[config.mk]
export PLATFORM = ihp-sg13g2
export DESIGN_NAME = pc_unit
export DESIGN_NICKNAME = d
export VERILOG_FILES = /design/src/rtl/pc_pkg.sv /design/src/rtl/pc_incrementer.sv /design/src/rtl/pc_unit.sv
export SDC_FILE = /design/constraint.sdc
export NUM_CORES = 1
export LEC_CHECK = 0
export BUFFER_PORTS_ARGS = -buffer_cell sg13g2_buf_2
export CORE_MARGIN = 22
export CORE_UTILIZATION = 40
export CTS_BUF_LIST = sg13g2_buf_4
export DETAILED_ROUTE_END_ITERATION = 6
export PLACE_DENSITY = 0.68
export SYNTH_ARGS = -nofsm -noshare
export SYNTH_HDL_FRONTEND = slang
export SYNTH_SLANG_ARGS = --single-unit
[constraint.sdc]
create_clock -name CLK -period 2.7 [get_ports CLK]
set_input_delay 0.54 -clock CLK [delete_from_list [all_inputs] [get_ports CLK]]
set_output_delay 0.54 -clock CLK [all_outputs]
set_load 0.01 [all_outputs]
[src/rtl/pc_pkg.sv]
// -----------------------------------------------------------------------------
// pc_pkg
// Shared definitions for the 6502 program counter stage: sequencer state
// encoding, default reset-vector addresses and datapath widths.
// -----------------------------------------------------------------------------
package pc_pkg;

  localparam int unsigned BYTE_W = 8;
  localparam int unsigned WORD_W = 16;

  localparam logic [WORD_W-1:0] VEC_LO_DEF = 16'hFFFC;
  localparam logic [WORD_W-1:0] VEC_HI_DEF = 16'hFFFD;

  typedef enum logic [1:0] {
    VEC_LO = 2'd0,
    VEC_HI = 2'd1,
    RUN    = 2'd2
  } pc_state_t;

endpackage

[src/rtl/pc_incrementer.sv]
// -----------------------------------------------------------------------------
// pc_incrementer
// One byte slice of the program counter increment chain, purely combinational.
// Ports:
//   a    - byte to increment
//   cin  - carry in (increment request or carry from the lower byte)
//   sum  - a + cin, modulo 256
//   cout - carry out into the next byte
// -----------------------------------------------------------------------------
module pc_incrementer
  import pc_pkg::*;
(
  input  logic [BYTE_W-1:0] a,
  input  logic              cin,
  output logic [BYTE_W-1:0] sum,
  output logic              cout
);

  assign {cout, sum} = {1'b0, a} + {{BYTE_W{1'b0}}, cin};

endmodule

[src/rtl/pc_unit.sv]
// -----------------------------------------------------------------------------
// pc_unit
// Program counter stage of the 6502 datapath: PCL/PCH source select, the
// increment chain and the PCL/PCH register pair. Drives ADL/ADH and DB.
//
// Build option: define PC_VECTOR_FETCH_EN to include the reset-vector fetch
// sequencer (VEC_LO -> VEC_HI -> RUN). Without it the block resets directly
// into RUN with PC = 0000, VEC_BUSY stays 0 and DB_DATA is ignored.
//
// Ports:
//   CLK, RST_N            - clock, asynchronous active-low reset
//   ADL_LOAD, ADH_LOAD    - take PCL/PCH from ADL_DATA/ADH_DATA instead of hold
//   I_PC                  - add one to the selected 16-bit value
//   ADL_DATA, ADH_DATA    - jump/branch target bytes
//   DB_DATA               - data bus input, read only by the vector fetch
//   PCL_DB_EN, PCH_DB_EN  - drive PCL / PCH on DB_OUT (PCL has priority)
//   PCL_ADL_EN, PCH_ADH_EN- drive PCL on ADL_OUT / PCH on ADH_OUT
//   DB_OUT, ADL_OUT, ADH_OUT - bus drives, 00 when not enabled
//   PC                    - {PCH, PCL} for trace
//   VEC_BUSY              - high while the vector fetch is running
// -----------------------------------------------------------------------------
module pc_unit
  import pc_pkg::*;
#(
  parameter logic [WORD_W-1:0] VEC_LO = VEC_LO_DEF,
  parameter logic [WORD_W-1:0] VEC_HI = VEC_HI_DEF
) (
  input  logic              CLK,
  input  logic              RST_N,
  input  logic              ADL_LOAD,
  input  logic              ADH_LOAD,
  input  logic              I_PC,
  input  logic [BYTE_W-1:0] ADL_DATA,
  input  logic [BYTE_W-1:0] ADH_DATA,
  input  logic [BYTE_W-1:0] DB_DATA,
  input  logic              PCL_DB_EN,
  input  logic              PCH_DB_EN,
  input  logic              PCL_ADL_EN,
  input  logic              PCH_ADH_EN,
  output logic [BYTE_W-1:0] DB_OUT,
  output logic [BYTE_W-1:0] ADL_OUT,
  output logic [BYTE_W-1:0] ADH_OUT,
  output logic [WORD_W-1:0] PC,
  output logic              VEC_BUSY
);

  logic [BYTE_W-1:0] pcl_q, pcl_d;
  logic [BYTE_W-1:0] pch_q, pch_d;
  logic [BYTE_W-1:0] pcls_s, pchs_s;
  logic [BYTE_W-1:0] pcl_inc_s, pch_inc_s;
  logic              pcl_cout_s;
  logic              pch_cout_unused_s;
  logic              vlo_s, vhi_s, run_s;

`ifdef PC_VECTOR_FETCH_EN
  pc_state_t state_q, state_d;

  // Sequencer next state: two fetch cycles, then RUN until the next reset.
  always_comb begin
    state_d = state_q;
    case (state_q)
      pc_pkg::VEC_LO: state_d = pc_pkg::VEC_HI;
      pc_pkg::VEC_HI: state_d = pc_pkg::RUN;
      pc_pkg::RUN:    state_d = pc_pkg::RUN;
      // An illegal encoding restarts the fetch so the PC is rebuilt from the vector.
      default:        state_d = pc_pkg::VEC_LO;
    endcase
  end

  // Sequencer state register.
  always_ff @(posedge CLK or negedge RST_N) begin
    if (!RST_N) begin
      state_q <= pc_pkg::VEC_LO;
    end else begin
      state_q <= state_d;
    end
  end

  assign vlo_s = (state_q == pc_pkg::VEC_LO);
  assign vhi_s = (state_q == pc_pkg::VEC_HI);
  assign run_s = (state_q == pc_pkg::RUN);
`else
  assign vlo_s = 1'b0;
  assign vhi_s = 1'b0;
  assign run_s = 1'b1;
`endif

  assign pcls_s = ADL_LOAD ? ADL_DATA : pcl_q;
  assign pchs_s = ADH_LOAD ? ADH_DATA : pch_q;

  pc_incrementer u_inc_lo (
    .a    (pcls_s),
    .cin  (I_PC),
    .sum  (pcl_inc_s),
    .cout (pcl_cout_s)
  );

  // The high byte sees the low-byte carry in the same cycle; its own carry
  // is dropped so FFFF + 1 wraps to 0000.
  pc_incrementer u_inc_hi (
    .a    (pchs_s),
    .cin  (pcl_cout_s),
    .sum  (pch_inc_s),
    .cout (pch_cout_unused_s)
  );

  // PC next value: vector bytes during the fetch, select + increment in RUN.
  always_comb begin
    pcl_d = pcl_q;
    pch_d = pch_q;
    if (vlo_s) begin
      pcl_d = DB_DATA;
    end else if (vhi_s) begin
      pch_d = DB_DATA;
    end else if (run_s) begin
      pcl_d = pcl_inc_s;
      pch_d = pch_inc_s;
    end else begin
      pcl_d = pcl_q;
      pch_d = pch_q;
    end
  end

  // PCL/PCH register pair.
  always_ff @(posedge CLK or negedge RST_N) begin
    if (!RST_N) begin
      pcl_q <= 8'h00;
      pch_q <= 8'h00;
    end else begin
      pcl_q <= pcl_d;
      pch_q <= pch_d;
    end
  end

  // Bus drives: gated by RST_N so the forced vector address never leaks out
  // while reset is held, even though the sequencer already sits in VEC_LO.
  always_comb begin
    DB_OUT  = 8'h00;
    ADL_OUT = 8'h00;
    ADH_OUT = 8'h00;
    if (!RST_N) begin
      DB_OUT  = 8'h00;
      ADL_OUT = 8'h00;
      ADH_OUT = 8'h00;
    end else if (vlo_s) begin
      ADL_OUT = VEC_LO[7:0];
      ADH_OUT = VEC_LO[15:8];
    end else if (vhi_s) begin
      ADL_OUT = VEC_HI[7:0];
      ADH_OUT = VEC_HI[15:8];
    end else begin
      if (PCL_DB_EN) begin
        DB_OUT = pcl_q;
      end else if (PCH_DB_EN) begin
        DB_OUT = pch_q;
      end else begin
        DB_OUT = 8'h00;
      end
      ADL_OUT = PCL_ADL_EN ? pcl_q : 8'h00;
      ADH_OUT = PCH_ADH_EN ? pch_q : 8'h00;
    end
  end

  assign VEC_BUSY = RST_N & (vlo_s | vhi_s);
  assign PC       = {pch_q, pcl_q};

endmodule

==> summary.md, run 1 <==
| Metric | Value |
|---|---|
| Largest net degree at the start of global routing | 9 |
| Gpl congestion | 0.567 |
| Sw power | 162 uW |
| Antenna fix cells | 0 |
| Post-layout util | 0.545 |
| CP arrival | 1280 ps |
| Post-synthesis register bit count | 16 |
| Worst Max-Slew Pin Slew | 250 ps |
| RSZ-0062 raised after global routing | false |
| Cell Pwr Density | 225 mW/mm^2 |
| Final ANT Viol Nets | 0 |
| Crit path cell chain | buf_2 > buf_1 > buf_1 > nor2b_1 > buf_2 |
| Post-CTS Resized | 0 |
| Post-Syn Area | 0.00230 sq mm |
| Seq pwr share | 0.575 |
| Crit path largest cell delay | 220 ps |
| CTS buffer count | 5 |
| Max VDD drop | 6.48 mV |
| Starting Density | 0.426 |
| Vias/cell | 5.99 |
| Io pins | 74 |
| WL per Instance | 27.2 um |
| Req. time, crit path | 2160 ps |
| Filler cell count | 323 |
| Avg Synthesized Cell Area | 14.6 sq um |
| Setup Viol. Count Final | 0 |
| Hold Worst Slack | 449 ps |
| CP Depth | 5 |
| Post-Layout Cell Count | 228 |
| Core area | 0.00541 sq mm |
| Warning count from the yosys run | 1 |
| Crit path max-delay family | buffers and inverters |
| Min Tclk post-route | 1820 ps |
| Clock latency on the worst-skew pair | 190 ps |
| Syn Nets | 191 |
| Layout Nets | 263 |
| Sink Count | 16 |
| Post-CTS Setup Bufs | 0 |
| Synth unique cells | 25 |
| Die area | 0.0144 sq mm |
| Setup_tns | 0 ps |
| DRC violations left | 0 |
| Fin. max-slew vios | 0 |
| Iteration-0 DRC Markers | 62 |
| Crit path capture type | output pin |
| Maxcap violations | 0 |
| CTS root buffer | buf_4 |
| CTS tree | done |
| Top FF cell, synth | dfrbpq_1 |
| Reg clk slew, reported paths | 40 ps |
| Worst-path fanout max | 8 |
| Logic pwr share | 0.241 |
| DR vias | 1365 |
| Site row count | 19 |
| Remaining global-route overflow | 0 |
| Max Root-Sink Buffers | 2 |
| Tapcells | 0 |
| Post-Route WL | 6190 um |
| Setup crit start kind | input pin |
| Hold Crit Class | flip-flop to flip-flop |
| Number of global-route vias before repair | 1401 |
| Static leakage | 0.168 uW |
| Synthesized instance count | 158 |
| Post-CTS Hold Buffers | 0 |
| Hpwl dp | 5190 um |
| IO buf count | 64 |
| Global-route usage over all layers | 0.0605 |
| Highest Clock Rate | 551 MHz |
| Clock power share | 0.184 |
| Die width | 120 um |
| Share of the yosys chip area belonging to registers | 0.340 |
| R2R cell count | 6 |
| Switching share of power | 0.244 |
| Placed Cells | 223 |
| Area delta synth->final | 28.0% |
| Final Skew | 4.20 ps |
| Max-fanout violation count | 0 |
| Period Utilization, post-route | 0.672 |
| H-tree depth | 2 |
| First-pass GRT wire length | 9500 um |
| Share of cells above drive strength 1 | 0.311 |
| Critical-path top delay cell | buf_1 |
| Slew margin rel. | 0.900 |
| WS Path Type | input pin to output pin |
| Initial antenna violation count | 0 |
| Pint | 501 uW |
| 1st-pass router iterations | 4 |
| Status | finished, final reports clean |
| WP buf/inv | 4 |
| Final Hold Fails | 0 |
| Die height | 120 um |
| Hold Path Depth | 2 |
==> path summary, 6_finish.rpt <==
check                           slack [ps]               start                 end
min in group asynchronous              570               RST_N  pcl_q[4]$_DFF_PN0_
worst max register to register        1310  pcl_q[0]$_DFF_PN0_  pch_q[6]$_DFF_PN0_
worst min-delay path                   450  pch_q[7]$_DFF_PN0_  pch_q[7]$_DFF_PN0_
worst max-delay path                   880               RST_N           DB_OUT[5]
max in group asynchronous             1690               RST_N  pch_q[2]$_DFF_PN0_
worst min register to register         450  pch_q[7]$_DFF_PN0_  pch_q[7]$_DFF_PN0_
==> power groups by stage <==
stage               logic (uW)  registers [uW]  clock network [uW]
floorplan                 82.1             380                   0
global placement           157             383                   0
detailed placement         161             384                   0
CTS                        162             381                 125
global route               175             385                 137
finish                     160             381                 122
==> sequential cells by signal, summed over array words and instances, names as in the netlist <==
signal	cells
pch_q	8
pcl_q	8
==> worst reg2reg max path: cells and delay by family (launching register included) <==
| family | cells | stage delay [ps] |
|---|---|---|
| AND/OR/NAND/NOR | 3 | 560 |
| flip-flops | 1 | 250 |
| AO/OA/AOI/OAI | 1 | 170 |
| buffers and inverters | 1 | 170 |
| XOR/XNOR | 1 | 120 |
==> layout make-up <==
cell class | instances | area [sq um] | area share
Clock buffer | 5 | 72.6 | 0.0246
Inverter | 2 | 10.9 | 0.00369
Multi-Input combinational cell | 130 | 1420 | 0.482
Sequential cell | 16 | 784 | 0.266
Tie cell | 1 | 7.26 | 0.00246
Timing Repair Buffer | 74 | 653 | 0.222
==> stage by stage <==
stage               setup WS (ps)  total power [uW]  cell area (sq um)
floorplan                    1190               462               2300
global placement              800               540               2880
detailed placement            763               545               2880
CTS                           868               667               2950
global route                  786               697               2950
finish                        884               663               2950
==> cells by family after synthesis <==
family	after synthesis	share of synthesized area
AO/OA/AOI/OAI	21	0.0968
AND/OR/NAND/NOR	79	0.315
multiplexers	10	0.0787
flip-flops	16	0.340
XOR/XNOR	20	0.126
other	1	0.00315
buffers and inverters	11	0.0402
==> Yosys cell counts (all sizes together) (2+ instances only) <==
master / number / area (sq um)
a21oi: 5 / 50.8
a221oi: 3 / 43.5
a22oi: 4 / 43.4
and2: 27 / 245
and3: 2 / 25.4
and4: 2 / 30.8
buf: 9 / 81.6
dfrbpq: 16 / 784
inv: 2 / 10.9
mux2: 10 / 181
nand2: 19 / 138
nand2b: 2 / 18.1
nand3: 6 / 54.4
nand3b: 2 / 25.4
nand4: 10 / 109
nor2b: 8 / 72.6
o21ai: 8 / 72.6
xnor2: 19 / 276
==> per-layer routing <==
layer	vias to the layer above	track usage	wire (um)
Metal4	0	0	108
Metal1	703	-	-
Metal2	634	0.151	3050
Metal5	-	0	0
Metal3	28	0.0977	3030
==> cell usage in the layout, fill, tap and decap left out <==
master,count
nand3_1,6
inv_1,2
buf_4,5
dfrbpq_1,16
a22oi_1,4
and4_1,1
a221oi_1,3
and2_1,27
xor2_1,1
nor2b_1,8
tielo,1
and3_1,2
nand3b_1,2
nand2_1,19
nand2b_1,2
buf_2,64
nor2_1,1
a21oi_1,4
buf_1,10
o21ai_1,8
xnor2_1,19
nand4_1,10
and4_2,1
a21o_1,1
a21oi_2,1
mux2_1,10
Power figures use the tool's default switching activity.
==> inputs of run 2 (changes only) <==
==> constraint.sdc (replaced) <==
create_clock -name CLK -period 1.8 [get_ports CLK]
set_input_delay 0.36 -clock CLK [delete_from_list [all_inputs] [get_ports CLK]]
set_output_delay 0.36 -clock CLK [all_outputs]
set_load 0.01 [all_outputs]
==> run 2 against run 1 <==
Highest routed layer unchanged. Design area is 0.25% higher. Setup slack got worse by 480 ps. Worst hold slack lost 79 ps. Flip-flop and latch count is the same. Non-clock buffer count up 1. Cell count up 0.44%. First-iteration DRC count shrank 4.8%. Utilization is 0.13 points higher.
==> summary.md, run 2 (same netlist as run 1, synthesis figures left out) <==
| Metric | Value |
|---|---|
| Status | finished, final reports clean |
| Cell Pwr Density | 334 mW/mm^2 |
| Site row count | 19 |
| First-pass GRT wire length | 8810 um |
| Worst-path fanout max | 7 |
| H-tree depth | 2 |
| Die width | 120 um |
| Placed Area | 0.00288 sq mm |
| Global-route usage over all layers | 0.0567 |
| Overall power | 988 uW |
| Share of cells above drive strength 1 | 0.310 |
| Final ANT Viol Nets | 0 |
| Antenna fix cells | 0 |
| Cell area after layout | 0.00296 sq mm |
| Crit path largest cell delay | 190 ps |
| Maxcap violations | 0 |
| Post-Route WL | 5970 um |
| WL per Instance | 26.1 um |
| Most frequent cells in the layout | buf_2 (64), and2_1 (27), nand2_1 (19), xnor2_1 (19), dfrbpq_1 (16) |
| Max-fanout violation count | 0 |
| Gpl congestion | 0.566 |
| 1st-pass router iterations | 4 |
| Reg clk slew, reported paths | 30 ps |
| Io pins | 74 |
| Logic pwr share | 0.241 |
| Tapcells | 0 |
| Iteration-0 DRC Markers | 59 |
| Layout Nets | 264 |
| Pint | 752 uW |
| Die area | 0.0144 sq mm |
| Sink Count | 16 |
| Filler cell count | 323 |
| FF/Latch Area | 784 sq um |
| Min Tclk post-route | 1390 ps |
| Crit path capture type | flip-flop |
| Post-CTS Setup Bufs | 0 |
| Routed Metal2 length | 2950 um |
| Starting Density | 0.426 |
| Seq pwr share | 0.576 |
| CP arrival | 1460 ps |
| Clock latency on the worst-skew pair | 180 ps |
| Post-CTS Hold Buffers | 0 |
| Setup crit start kind | input pin |
| CTS root buffer | buf_4 |
| WS Path Type | input pin to flip-flop |
| Sw power | 236 uW |
| Remaining global-route overflow | 0 |
| Post-layout util | 0.546 |
| Clock power share | 0.183 |
| Hpwl dp | 5080 um |
| Crit path cell chain | buf_2 > buf_1 > nand4_1 > o21ai_1 > buf_1 > nand4_1 > xnor2_1 > mux2_1 |
| Slew margin rel. | 0.885 |
| Initial antenna violation count | 0 |
| CTS buffer count | 5 |
| Hold Crit Class | input pin to flip-flop |
| IO buf count | 64 |
| Core area | 0.00541 sq mm |
| Most common cell after layout, fill and taps aside | buf_2 |
| Metal4 Routed Length | 24 um |
| DR vias | 1291 |
| DRC violations left | 0 |
| Post-CTS Resized | 0 |
| Switching share of power | 0.239 |
| Area occupied by multi-input gates | 0.00142 sq mm |
| Die height | 120 um |
| Setup Viol. Count Final | 0 |
| Area delta synth->final | 28.3% |
| Period Utilization, post-route | 0.774 |
| Max Root-Sink Buffers | 2 |
| Static leakage | 0.169 uW |
| Largest net degree at the start of global routing | 9 |
| Top Registers | pch_q (8), pcl_q (8) |
| RSZ-0062 raised after global routing | false |
| Worst Setup Slack, final | 407 ps |
| Dpl ws | 216 ps |
| Highest Clock Rate | 718 MHz |
| Final Hold Fails | 0 |
| Max VDD drop | 1.81 mV |
| Setup_tns | 0 ps |
| Fin. max-slew vios | 0 |
| Vias/cell | 5.64 |
| DR WL Metal3 | 3000 um |
| Critical-path top delay cell | buf_1 |
| Req. time, crit path | 1870 ps |
| CTS tree | done |
| Worst Max-Slew Pin Slew | 287 ps |
| Number of global-route vias before repair | 1302 |
| Final Skew | 3.09 ps |
-- run 2: cell type report --
type / instances / share of cell area
flip-flops and latches: 16 / 0.265
multi-input cells: 130 / 0.481
clock buffers: 5 / 0.0246
repair buffers: 75 / 0.223
inverters: 2 / 0.00368
tie cells: 1 / 0.00246
-- run 2: path summary, 6_finish.rpt --
path	startpoint	to	slack, ps	cells past startpoint
setup / recovery	ADL_LOAD	pch_q[1]$_DFF_PN0_	410	8
max in group asynchronous	RST_N	pch_q[3]$_DFF_PN0_	1010	3
setup reg to reg	pcl_q[5]$_DFF_PN0_	pch_q[1]$_DFF_PN0_	500	6
min in group asynchronous	RST_N	pch_q[0]$_DFF_PN0_	580	2
hold reg to reg	pcl_q[1]$_DFF_PN0_	pcl_q[1]$_DFF_PN0_	440	3
hold / removal	ADL_LOAD	pcl_q[1]$_DFF_PN0_	370	2
-- run 2: critical path: cells and delay by family --
family / cells / cell delay [ps]
muxes: 1 / 120
AOI/OAI and AO/OA: 1 / 160
xor gates and xnor gates: 1 / 130
and+or+nand+nor: 2 / 280
buffers and inverters: 3 / 410
-- run 2: per-layer routing --
layer / global-route usage / up-vias / share of wire
Metal5: 0 / - / 0
Metal3: 0.100 / 10 / 0.50
Metal2: 0.130 / 582 / 0.49
Metal4: 0 / 0 / 0.0040
Metal1: - / 699 / -
-- run 2: through the flow --
stage	hold slack, ps	std cells
after floorplan	400	158
after global placement	417	224
after detailed placement	430	224
after CTS	366	229
after global routing	389	229
final	370	229
-- run 2: power by group through the flow --
stage                     registers [uW]  logic (uW)  clock network (uW)
after floorplan                      570         123                   0
after global placement               575         236                   0
after detailed placement             575         241                   0
after CTS                            570         242                 183
after global routing                 577         262                 199
final                                569         239                 180
==> inputs of run 3 (changes only) <==
--- a/config.mk
+++ b/config.mk
@@ -10,7 +10,7 @@
 export CORE_UTILIZATION = 40
 export CTS_BUF_LIST = sg13g2_buf_4
 export DETAILED_ROUTE_END_ITERATION = 6
-export PLACE_DENSITY = 0.68
+export PLACE_DENSITY = 0.71
 export SYNTH_ARGS = -nofsm -noshare
 export SYNTH_HDL_FRONTEND = slang
 export SYNTH_SLANG_ARGS = --single-unit
==> constraint.sdc (replaced) <==
create_clock -name CLK -period 1.1 [get_ports CLK]
set_input_delay 0.22 -clock CLK [delete_from_list [all_inputs] [get_ports CLK]]
set_output_delay 0.22 -clock CLK [all_outputs]
set_load 0.01 [all_outputs]
==> run 3 against run 2 <==
Via count rose by 12%. Cell count rose by 19%. Register-to-register slack got worse by 480 ps. Largest power group unchanged. Total power rose by 74%. Setup slack got worse by 380 ps. Design area rose by 15%. Combinational power rose by 120%. Utilization grew 8.2 points. Sequential power rose by 57%. Non-clock buffer count grew 44. Count of clock-buffer cells in the layout did not move.
==> summary.md, run 3 (same netlist as run 1, synthesis figures left out) <==
| Metric | Value |
|---|---|
| Status | finished, final reports clean |
| Placed Area | 0.00322 sq mm |
| Share of cells above drive strength 1 | 0.322 |
| Fin. max-slew vios | 0 |
| Clock latency on the worst-skew pair | 180 ps |
| Largest net degree at the start of global routing | 9 |
| Switching share of power | 0.243 |
| Reg clk slew, reported paths | 40 ps |
| Site row count | 19 |
| Worst r2r dst | pch_q[1]$_DFF_PN0_ |
| Overall power | 1720 uW |
| Hold Crit Class | input pin to flip-flop |
| Clock power share | 0.172 |
| First-pass GRT wire length | 9650 um |
| Tapcells | 0 |
| Remaining global-route overflow | 0 |
| CP arrival | 1140 ps |
| Vias/cell | 5.31 |
| Critical R2R Launch | pcl_q[2]$_DFF_PN0_ |
| Worst-path fanout max | 6 |
| Starting Density | 0.426 |
| Dpl ws | -158 ps |
| Die area | 0.0144 sq mm |
| Gpl congestion | 0.547 |
| RSZ-0062 raised after global routing | true |
| H-tree depth | 2 |
| Sw power | 417 uW |
| DR vias | 1449 |
| Max Root-Sink Buffers | 2 |
| Min-delay src | ADH_DATA[7] |
| Final ANT Viol Nets | 0 |
| WP buf/inv | 1 |
| WL per Instance | 23.9 um |
| Worst Max-Slew Pin Slew | 247 ps |
| Initial antenna violation count | 0 |
| R2R cell count | 6 |
| Seq pwr share | 0.522 |
| Io pins | 74 |
| Slew margin rel. | 0.901 |
| Final Hold Fails | 0 |
| Max-fanout violation count | 0 |
| Maxcap violations | 0 |
| Crit path max-delay family | simple AND/OR/NAND/NOR gates |
| CTS buffer count | 5 |
| IO buf count | 64 |
| Die height | 120 um |
| Crit path cell chain | nand2b_1 > o21ai_1 > buf_2 > nand4_1 > xnor2_1 > mux2_1 |
| CTS root buffer | buf_4 |
| Antenna fix cells | 0 |
| CTS tree | done |
| Hold Path Depth | 3 |
| Crit path capture type | flip-flop |
| Post-layout util | 0.628 |
| Period Utilization, post-route | 0.978 |
| Logic pwr share | 0.306 |
| Pint | 1300 uW |
| Top Registers | pch_q (8), pcl_q (8) |
| Setup Viol. Count Final | 0 |
| Reg2Reg Setup Slack | 20 ps |
| Min Tclk post-route | 1080 ps |
| Cell area after layout | 0.00340 sq mm |
| Hold endpoint | pch_q[7]$_DFF_PN0_ |
| Setup crit start kind | flip-flop |
| Number of global-route vias before repair | 1439 |
| Core area | 0.00541 sq mm |
| Worst Setup Slack, final | 24.4 ps |
| Iteration-0 DRC Markers | 95 |
| Area delta synth->final | 47.5% |
| Crit path largest cell delay | 190 ps |
| Critical-path top delay cell | dfrbpq_2 |
| Hpwl dp | 5380 um |
| Hold Worst Slack | 279 ps |
| Cell Pwr Density | 505 mW/mm^2 |
| Max VDD drop | 4.74 mV |
| Most frequent cells in the layout | buf_2 (70), buf_1 (43), and2_1 (27) |
| WS Path Type | flip-flop to flip-flop |
| 1st-pass router iterations | 4 |
| Post-Route WL | 6520 um |
| Req. time, crit path | 1170 ps |
| Post-CTS Hold Buffers | 0 |
| Layout Nets | 308 |
| Sink Count | 16 |
| Global-route usage over all layers | 0.0621 |
| Final Skew | 4.22 ps |
| Most common cell after layout, fill and taps aside | buf_2 |
| Die width | 120 um |
| Highest Clock Rate | 930 MHz |
| DRC violations left | 0 |
| Static leakage | 0.150 uW |
-- run 3: area by class of cell --
class                           count  area, sq um
Multi-Input combinational cell    130         1430
Clock buffer                        5         72.6
Fill cell                         295         2010
Tie cell                            1         7.26
Timing Repair Buffer              119         1090
Sequential cell                    16          787
Inverter                            2         10.9
-- run 3: worst max path at each step --
stage,end,cells after the start,start
2_1_floorplan,pch_q[6]$_DFF_PN0_,6,ADL_LOAD
3_3_place_gp,pch_q[7]$_DFF_PN0_,7,ADL_LOAD
3_5_place_dp,pch_q[6]$_DFF_PN0_,7,ADL_LOAD
4_1_cts,pch_q[1]$_DFF_PN0_,6,pcl_q[2]$_DFF_PN0_
5_1_grt,pch_q[1]$_DFF_PN0_,6,pcl_q[2]$_DFF_PN0_
6_report,pch_q[1]$_DFF_PN0_,6,pcl_q[2]$_DFF_PN0_
-- run 3: power groups by stage --
| stage | registers, uW | logic [uW] | clock network [uW] |
|---|---|---|---|
| 2_1_floorplan | 932 | 205 | 0 |
| 6_report | 896 | 526 | 295 |
| 3_5_place_dp | 898 | 496 | 0 |
| 3_3_place_gp | 895 | 490 | 0 |
| 5_1_grt | 902 | 574 | 321 |
| 4_1_cts | 891 | 499 | 302 |
-- run 3: timing repair --
action	CTS	global route
gates resized for setup	0	18
setup buffers	0	5
setup endpoints to repair	0	15
-- run 3: per-layer routing --
layer	track usage	wire length, um	vias up
Metal1	-	-	788
Metal2	0.160	3460	629
Metal3	0.0962	2860	30
Metal4	0	171	2
Metal5	0	18	-
-- run 3: through the flow --
stage                     TNS, ps  cells
after floorplan              -209    158
after global placement      -1420    265
after detailed placement    -1570    265
after CTS                       0    270
after global routing         -176    273
final                           0    273
-- run 3: tightest hold or removal path, stage by stage --
cell     delay, ps
buf_2           50
mux2_1          90
xnor2_1         60
